[config.mk]
export PLATFORM = asap7
export DESIGN_NAME = wallace_fold_seq
export DESIGN_NICKNAME = d
export VERILOG_FILES = /design/src/rtl/wallace_pkg.sv /design/src/rtl/wallace_fold_seq_compressor.sv /design/src/rtl/wallace_fold_seq.sv
export SDC_FILE = /design/constraint.sdc
export NUM_CORES = 2
export LEC_CHECK = 0
export BUFFER_PORTS_ARGS = -buffer_cell BUFx2_ASAP7_75t_R
export CAP_MARGIN = 20
export CORE_MARGIN = 1.5
export CORE_UTILIZATION = 30
export CORNER = TC
export DETAILED_ROUTE_END_ITERATION = 6
export SETUP_SLACK_MARGIN = 40.0
export SYNTH_ARGS = -nofsm -noshare
export SYNTH_HDL_FRONTEND = slang
export SYNTH_HIERARCHICAL = 1
export SYNTH_MINIMUM_KEEP_SIZE = 0
export SYNTH_SLANG_ARGS = --single-unit
export TNS_END_PERCENT = 1
[constraint.sdc]
# times in ps, capacitances in fF
create_clock -name clk -period 630 [get_ports clk]
set_input_delay 31.5 -clock clk [delete_from_list [all_inputs] [get_ports clk]]
set_output_delay 31.5 -clock clk [all_outputs]
set_load 1 [all_outputs]
[src/rtl/wallace_pkg.sv]
// rtl/wallace_pkg.sv - shared types and constants for the folded Wallace reduction controller
package wallace_pkg;

   localparam int ROW_W    = 48;
   localparam int MAX_ROWS = 12;

   typedef enum logic [1:0] {
      IDLE = 2'd0,
      RUN  = 2'd1,
      DONE = 2'd2
   } state_t;

   // Number of 4:2 compression steps needed to bring n live rows down to two.
   // Counts above MAX_ROWS saturate, and fewer than three rows need no step.
   function automatic logic [3:0] steps(input logic [3:0] n);
      logic [3:0] n_sat;
      n_sat = (n > 4'(MAX_ROWS)) ? 4'(MAX_ROWS) : n;
      if (n_sat <= 4'd2) begin
         steps = 4'd0;
      end else begin
         steps = (n_sat - 4'd1) >> 1;
      end
   endfunction

endpackage

[src/rtl/wallace_fold_seq_compressor.sv]
// rtl/wallace_fold_seq_compressor.sv - 4:2 row compressor built from two carry-save full-adder layers
module F_t_file #(
   parameter int W = 48
) (
   input  logic [W-1:0] p_1_i,
   input  logic [W-1:0] p_2_i,
   input  logic [W-1:0] p_3_i,
   input  logic [W-1:0] p_4_i,
   output logic [W-1:0] carry_o,
   output logic [W-1:0] sum_o
);

   logic [W-1:0] s1;
   logic [W-1:0] c1;
   logic [W-1:0] c1_sh;

   // First layer folds p_1..p_3 into a sum and a majority carry.
   assign s1    = p_1_i ^ p_2_i ^ p_3_i;
   assign c1    = (p_1_i & p_2_i) | (p_1_i & p_3_i) | (p_2_i & p_3_i);

   // The intermediate carry moves one column up; its top bit leaves the row (mod 2^W).
   assign c1_sh = c1 << 1;

   // Second layer adds p_4 and the shifted intermediate carry, so that
   // sum_o + (carry_o << 1) == p_1 + p_2 + p_3 + p_4 (mod 2^W).
   assign sum_o   = s1 ^ p_4_i ^ c1_sh;
   assign carry_o = (s1 & p_4_i) | (s1 & c1_sh) | (p_4_i & c1_sh);

endmodule

[src/rtl/wallace_fold_seq.sv]
// rtl/wallace_fold_seq.sv - folded Wallace reduction over a row queue with one shared 4:2 compressor
module wallace_fold_seq
   import wallace_pkg::*;
#(
   parameter int W    = ROW_W,
   parameter int ROWS = MAX_ROWS
) (
   input  logic                clk,
   input  logic                rst,
   input  logic                in_valid,
   output logic                in_ready,
   input  logic [ROWS*W-1:0]   pp_rows,
   input  logic [3:0]          in_rows,
   output logic                out_valid,
   input  logic                out_ready,
   output logic [W-1:0]        carry_out,
   output logic [W-1:0]        sum_out,
   output logic                busy
);

   state_t       state_q, state_d;
   logic [W-1:0] q_q [ROWS];
   logic [W-1:0] q_d [ROWS];
   logic [3:0]   cnt_q, cnt_d;
   logic         out_valid_q;
   logic [W-1:0] carry_q, sum_q;

   logic [3:0]   n_sat;
   logic [3:0]   take;
   logic [3:0]   keep;
   logic [W-1:0] p_row [4];
   logic [W-1:0] cmp_carry;
   logic [W-1:0] cmp_sum;
   logic [W-1:0] carry_sh;
   logic         accept;

   assign n_sat  = (in_rows > 4'(ROWS)) ? 4'(ROWS) : in_rows;
   assign accept = (state_q == IDLE) && in_valid;
   assign take   = (cnt_q >= 4'd4) ? 4'd4 : cnt_q;
   assign keep   = cnt_q - take;

   // Head of the queue feeds the compressor; slots past the live count read as zero.
   always_comb begin
      for (int k = 0; k < 4; k++) begin
         p_row[k] = (4'(k) < cnt_q) ? q_q[k] : '0;
      end
   end

   F_t_file #(.W(W)) u_cmp (
      .p_1_i   (p_row[0]),
      .p_2_i   (p_row[1]),
      .p_3_i   (p_row[2]),
      .p_4_i   (p_row[3]),
      .carry_o (cmp_carry),
      .sum_o   (cmp_sum)
   );

   // Carry row is weight-aligned before it re-enters the queue; the bit shifted out is dropped.
   assign carry_sh = cmp_carry << 1;

   // Queue next-state: load on accept, or pop four and append carry then sum while running.
   always_comb begin
      cnt_d = cnt_q;
      for (int r = 0; r < ROWS; r++) begin
         q_d[r] = q_q[r];
      end
      if (accept) begin
         for (int r = 0; r < ROWS; r++) begin
            q_d[r] = (4'(r) < n_sat) ? pp_rows[r*W +: W] : '0;
         end
         cnt_d = (n_sat < 4'd2) ? 4'd2 : n_sat;
      end else if (state_q == RUN) begin
         for (int r = 0; r < ROWS; r++) begin
            if (4'(r) == keep) begin
               q_d[r] = carry_sh;
            end else if (4'(r) == keep + 4'd1) begin
               q_d[r] = cmp_sum;
            end else begin
               q_d[r] = '0;
            end
         end
         for (int r = 0; r < ROWS - 4; r++) begin
            if (4'(r) < keep) begin
               q_d[r] = q_q[r + 4];
            end
         end
         cnt_d = keep + 4'd2;
      end
   end

   // Controller next-state and handshake outputs.
   always_comb begin
      state_d  = state_q;
      in_ready = 1'b0;
      busy     = 1'b0;
      case (state_q)
         IDLE: begin
            in_ready = 1'b1;
            if (in_valid) begin
               state_d = (n_sat <= 4'd2) ? DONE : RUN;
            end
         end
         RUN: begin
            busy = 1'b1;
            if (cnt_d == 4'd2) begin
               state_d = DONE;
            end
         end
         DONE: begin
            busy = 1'b1;
            if (out_valid_q && out_ready) begin
               state_d = IDLE;
            end
         end
         default: begin
            state_d = IDLE;
         end
      endcase
   end

   // State and row queue registers.
   always_ff @(posedge clk) begin
      if (rst) begin
         state_q <= IDLE;
         cnt_q   <= 4'd0;
         for (int r = 0; r < ROWS; r++) begin
            q_q[r] <= '0;
         end
      end else begin
         state_q <= state_d;
         cnt_q   <= cnt_d;
         for (int r = 0; r < ROWS; r++) begin
            q_q[r] <= q_d[r];
         end
      end
   end

   // Result registers capture the final pair once in DONE and hold it until taken.
   always_ff @(posedge clk) begin
      if (rst) begin
         out_valid_q <= 1'b0;
         carry_q     <= '0;
         sum_q       <= '0;
      end else if ((state_q == DONE) && !out_valid_q) begin
         out_valid_q <= 1'b1;
         carry_q     <= q_q[0];
         sum_q       <= q_q[1];
      end else if (out_valid_q && out_ready) begin
         out_valid_q <= 1'b0;
      end
   end

   assign out_valid = out_valid_q;
   assign carry_out = carry_q;
   assign sum_out   = sum_q;

endmodule

## Yosys cells after proc, flatten, opt, wreduce, memory -nomap -nowiden

Memories as Yosys holds them, arrays and structs flattened.
Index checks and enable logic that the tools add are counted.

| word-level totals | value |
|---|---|
| bits in registers | 103 |
| memory bits (writable) | 576 |
| output and inout bits | 99 |
| word-level logic and storage cells | 180 |
| memories kept | 1 |

Memory list:

| name | depth | bits a word | rd ports | clocked after Yosys merged registers in | wr ports | line | text |
|---|---|---|---|---|---|---|---|
| q_q | 12 | 48 | 12 | 0 | 12 | wallace_fold_seq.sv:22 | `logic [W-1:0] q_q [ROWS];` |

| operators by class | value |
|---|---|
| add/subtract/negate cells | 3 |
| $lt $le $gt $ge | 28 |
| eq/ne operators | 28 |
| reduce and logical (&&, ||, !) cells | 10 |
| muxes and demuxes | 79 |
| bitwise operators | 26 |

Operators by type and width:

| kind | count |
|---|---|
| two-way mux 48 bit | 60 |
| two-way mux 576 bit | 2 |
| AND 47 bit | 6 |
| XOR 48 bit | 4 |
| OR 47 bit | 4 |
| equality test 3 x 4 -> 1 bit, first input constant | 8 |
| equality test 4 bit, first input constant | 8 |
| less-than comparator 3 x 4 -> 1 bit, first input constant | 8 |
| less-than comparator 1 x 4 -> 1 bit, first input constant | 6 |
| less-than comparator 2 x 4 -> 1 bit, first input constant | 6 |
| two-way mux 4 bit | 5 |
| equality test 2 x 4 -> 1 bit, first input constant | 4 |
| less-than comparator 4 bit, first input constant | 4 |
| OR 1 bit | 12 |
| equality test 1 x 4 -> 1 bit, first input constant | 2 |
| zero test 4 bit | 2 |
| two-way mux 2 bit | 4 |
| two-way mux 1 bit | 7 |
| one-hot mux 2 bit (3 select lines) | 1 |
| adder 4 x 1 -> 4 bit, second input constant | 1 |
| adder 4 x 2 -> 4 bit, second input constant | 1 |
| equality test 4 x 2 -> 1 bit, second input constant | 1 |
| >= comparator 4 x 3 -> 1 bit, second input constant | 1 |
| > comparator 4 bit, second input constant | 1 |
| other kinds (13) | 16 |

## Longest topological paths before layout

| depth | value |
|---|---|
| depth after elaboration | 13 |
| depth in mapped cells | 14 |
| depth with buffers taken out | 10 |

## Modules after synthesis

The synthesis kept the hierarchy.

Modules (own cells, without submodules):

| module | cells each | area each (um2) | times used |
|---|---|---|---|
| wallace_fold_seq | 4505 | 577.645 | 1 |
| F_t_file | 379 | 32.076 | 1 |

## Least setup slack after synthesis

Ideal clock, no wire load.

| timing path | value |
|---|---|
| path kind | register to register |
| start point | register cnt_q[3] |
| end point | memory q_q[6][37] (netlist: q_q[0][325]) |
| path buffers | 4 |
| period minus slack after synthesis | 535.1 ps |
| data required time | 623.2 ps |
| arrival time | 528.3 ps |
| library setup time | 6.8 ps |
| slack | 94.9 ps |
| stages on the path, launching flop included | 15 |
| cell sequence | DFFHQNx1 -> BUFx3 -> AND3x1 -> AND2x2 -> BUFx2 -> BUFx2 -> NOR2x1 -> INVx1 -> FAx1 -> INVx1 -> FAx1 -> BUFx2 -> AO222x2 -> AO221x1 -> OA211x2 |

RTL lines:

| what | line | text |
|---|---|---|
| start, declared | wallace_fold_seq.sv:24 | `logic [3:0] cnt_q, cnt_d;` |
| start signal, assigned | wallace_fold_seq.sv:131 | `cnt_q <= cnt_d;` |
| end, declared | wallace_fold_seq.sv:22 |  |

==> flow_results.xml <==
<?xml version="1.0" encoding="UTF-8"?>
<metrics>
  <group name="floorplanning">
    <metric name="coreArea" unit="um^2">2020</metric>
    <metric name="initial_core_util" unit="%">30.2</metric>
    <metric name="chipHeight" unit="um">48.1</metric>
    <metric name="io_pins" unit="">683</metric>
    <metric name="fp.dieArea" unit="um^2">2310</metric>
    <metric name="die-width" unit="um">48.1</metric>
    <metric name="fp-row-count" unit="">166</metric>
  </group>
  <group name="clock_tree">
    <metric name="clock_latency" unit="ps">97</metric>
    <metric name="clock_tree.root_cell" unit="">BUFx16f_ASAP7_75t_R</metric>
    <metric name="clkTransAtPathRegs" unit="ps">18</metric>
    <metric name="clock_tree_buffer_depth" unit="">3</metric>
    <metric name="numCtsBuffers" unit="">42</metric>
    <metric name="cts_tree" unit="">built</metric>
    <metric name="cts.sink_count" unit="">679</metric>
    <metric name="ctsHtreeMaxLevel" unit="">2</metric>
  </group>
  <group name="logic_synthesis">
    <metric name="synthTopCellsByArea" unit="">DFFHQNx1_ASAP7_75t_R, OA211x2_ASAP7_75t_R, AO221x1_ASAP7_75t_R</metric>
    <metric name="synth_seq_area_share" unit="%">32.5</metric>
    <metric name="synth_cell_types" unit="">38</metric>
    <metric name="synth_most_common_cell" unit="">INVx1_ASAP7_75t_R</metric>
    <metric name="postSynth.asyncResetShare" unit="%">0</metric>
    <metric name="cell_area_after_synthesis" unit="um^2">610</metric>
    <metric name="synth.ff_latch_count" unit="">679</metric>
    <metric name="yosysTopAreaCellShare" unit="%">32.5</metric>
    <metric name="synth-main-ff-cell" unit="">DFFHQNx1_ASAP7_75t_R</metric>
    <metric name="ys_top_cells_by_count" unit="">INVx1_ASAP7_75t_R, DFFHQNx1_ASAP7_75t_R, BUFx2_ASAP7_75t_R, OA211x2_ASAP7_75t_R, AO221x1_ASAP7_75t_R</metric>
    <metric name="mappedNetlistNets" unit="">5562</metric>
    <metric name="ys_warnings" unit="">34</metric>
    <metric name="synth.avg_cell_area" unit="um^2">0.125</metric>
    <metric name="syn-instance-count" unit="">4884</metric>
    <metric name="yosysTopAreaCell" unit="">DFFHQNx1_ASAP7_75t_R</metric>
  </group>
  <group name="hold_path">
    <metric name="timing.hold.worst_path_depth" unit="">4</metric>
    <metric name="worstHoldEndpoint" unit="">q_q[0][117]</metric>
    <metric name="timing.hold.worst.class" unit="">in2reg</metric>
    <metric name="holdCritStartpoint" unit="">pp_rows[117]</metric>
  </group>
  <group name="timing">
    <metric name="finalClockSkew" unit="ps">11.8</metric>
    <metric name="timing.final.max_slew_violations" unit="">0</metric>
    <metric name="fmax" unit="GHz">1.63</metric>
    <metric name="worst_hold_margin" unit="ps">11.3</metric>
    <metric name="setup_slack" unit="ps">15.7</metric>
    <metric name="setup-violations-final" unit="">0</metric>
    <metric name="timing_hold_violations_final" unit="">0</metric>
    <metric name="fin_crit" unit="ps">614</metric>
    <metric name="timing.setup.tns" unit="ps">0</metric>
    <metric name="timing_worst_slew_pin_value" unit="ps">286</metric>
    <metric name="timing.max_slew.rel_slack" unit="%">10.7</metric>
    <metric name="rsz0062_at_grt" unit="">yes</metric>
    <metric name="timing.final.crit_share" unit="%">97.5</metric>
  </group>
  <group name="worst_setup_path">
    <metric name="reg2reg_depth" unit="">10</metric>
    <metric name="cell_chain_of_the_critical_path" unit="">OA21x2 &gt; BUFx16f &gt; NOR2x2 &gt; INVx2 &gt; FAx1 &gt; INVx1 &gt; FAx1 &gt; AO222x2 &gt; AO221x1 &gt; OA211x2</metric>
    <metric name="crit_slowest_cell" unit="">FAx1_ASAP7_75t_R</metric>
    <metric name="critPathMaxStageDelay" unit="ps">167</metric>
    <metric name="worstSetupEndpointType" unit="">flop</metric>
    <metric name="timing.rr.end" unit="">q_q[0][376]</metric>
    <metric name="path_class" unit="">reg2reg</metric>
    <metric name="worstPathRequired" unit="ps">709</metric>
    <metric name="critPathMostFrequentCell" unit="">FAx1_ASAP7_75t_R</metric>
    <metric name="crit_arrival" unit="ps">694</metric>
    <metric name="crit_path_max_fanout" unit="">32</metric>
    <metric name="setup.reg_to_reg.worst_slack" unit="ps">16</metric>
    <metric name="rr_startpoint" unit="">cnt_q[0]</metric>
    <metric name="crit_path_start_kind" unit="">flop</metric>
  </group>
  <group name="grt">
    <metric name="pin_count_of_the_biggest_net_entering_global_routing" unit="">164</metric>
    <metric name="grt_util_all_layers" unit="%">12.8</metric>
    <metric name="first_pass_grt_wire_length" unit="um">35500</metric>
    <metric name="grt_pass1_vias" unit="">50656</metric>
    <metric name="grt-ovfl-total" unit="">0</metric>
  </group>
  <group name="layout">
    <metric name="drive_above_1_share" unit="%">45.7</metric>
    <metric name="finish.cell_count_without_fillers" unit="">6497</metric>
    <metric name="postLayoutCellArea" unit="um^2">735</metric>
    <metric name="syn_to_final_growth" unit="%">20.5</metric>
    <metric name="layout.filler_cells" unit="">9236</metric>
    <metric name="antenna_cell_count" unit="">0</metric>
    <metric name="nets" unit="">6731</metric>
    <metric name="finalCoreUtilization" unit="%">36.4</metric>
  </group>
  <group name="placement">
    <metric name="dp_hpwl" unit="um">16300</metric>
    <metric name="placed_insts" unit="">5484</metric>
    <metric name="worst_slack_at_placement" unit="ps">21.4</metric>
    <metric name="post_dp_cell_area" unit="um^2">640</metric>
    <metric name="port_buffers" unit="">682</metric>
    <metric name="globalplace.congestion" unit="">0.581</metric>
  </group>
  <group name="route">
    <metric name="drc_errors" unit="">0</metric>
    <metric name="routedWlPerCell" unit="um">4.01</metric>
    <metric name="drt_first_iter_violations" unit="">2614</metric>
    <metric name="firstDrtPassIters" unit="">7</metric>
    <metric name="antenna_violating_nets_post_route" unit="">0</metric>
    <metric name="avgViaCountPerCell" unit="">9.15</metric>
    <metric name="via_count" unit="">59476</metric>
    <metric name="totalWireLength" unit="um">26100</metric>
  </group>
  <group name="power">
    <metric name="power.leakage" unit="nW">636</metric>
    <metric name="vdd.ir_drop.worst" unit="uV">2540</metric>
    <metric name="design_power_total" unit="mW">4.85</metric>
    <metric name="power-per-cell-area" unit="nW/um^2">6600</metric>
  </group>
  <group name="job">
    <metric name="cap_violations" unit="">0</metric>
  </group>
  <group name="status">
    <metric name="status" unit="">complete, no violations</metric>
  </group>
</metrics>
[flip-flops by register name, summed over array words and instances, names as in the netlist]
register   flops
q_q          576
carry_out     48
out_valid      1
sum_out       48
state_q        2
cnt_q          4
[worst max path at each step]
stage,start,endpoint,slack [ps],cells past startpoint
4_1_cts,cnt_q[2],q_q[0][348],15,11
6_report,cnt_q[0],q_q[0][376],16,10
3_5_place_dp,cnt_q[0],q_q[0][359],21,10
3_3_place_gp,cnt_q[0],q_q[0][359],22,10
2_1_floorplan,cnt_q[3],q_q[0][325],95,14
5_1_grt,cnt_q[2],q_q[0][371],-1,11
[metal layers]
metal,track usage (%),vias up,wire length (um)
M7,0,-,0
M6,0.106,6,25
M5,2.87,19,1030
M4,4.39,794,4030
M3,25.0,6581,11900
M2,30.0,32026,9060
M1,-,20050,-
[placed cells by master (no fill, tap or decap), types with 66 or more instances in the layout]
cell	count
AO21x1_ASAP7_75t_R	402
AO221x1_ASAP7_75t_R	435
AO222x2_ASAP7_75t_R	178
AO32x1_ASAP7_75t_R	185
AOI21x1_ASAP7_75t_R	142
BUFx2_ASAP7_75t_R	1618
BUFx3_ASAP7_75t_R	104
DFFHQNx1_ASAP7_75t_R	678
FAx1_ASAP7_75t_R	94
INVx1_ASAP7_75t_R	757
NAND2x1_ASAP7_75t_R	154
NOR2x1_ASAP7_75t_R	276
OA211x2_ASAP7_75t_R	577
OA21x2_ASAP7_75t_R	66
[power breakdown]
group | internal (mW) | switching (mW) | leakage (nW) | total [mW]
Combinational | 0.799 | 1.01 | 447 | 1.81
Clock | 0.785 | 0.513 | 36.2 | 1.30
Sequential | 1.59 | 0.143 | 153 | 1.74
[cell type report]
type / count / area [um^2] / share of cell area, %
multi-input cells: 2787 / 330 / 45.0
flip-flops and latches: 679 / 198 / 27.0
repair buffers: 1772 / 137 / 18.6
inverters: 771 / 34.0 / 4.62
clock buffers: 67 / 22.2 / 3.02
well taps: 416 / 12.1 / 1.65
clock inverters: 5 / 1.20 / 0.163
[kinds of logic (layout without fill, tap and decap cells)]
kind of cell	Yosys count	after routing	share of synthesized area (%)
buf+inv	1418	2615	13.5
simple gates	589	589	8.67
compound gates	2099	2099	42.0
xor+xnor	4	4	0.110
fa+ha+maj	95	95	3.17
flops	679	679	32.5
[worst max-delay path, delay by kind of cell (launching register included)]
kind            cells  cell delay, ps
buf+inv             3              62
simple gates        1              29
fa+ha+maj           2             209
flops               1              84
compound gates      4             180
[what timing repair did]
action,CTS,global route
pin swaps,1,173
endpoints found under the hold margin,582,0
hold buffers,929,0
setup buffers,1,7
setup endpoints to repair,74,262
resized for setup,0,33
No activity file was read; power rests on OpenSTA's default activity.
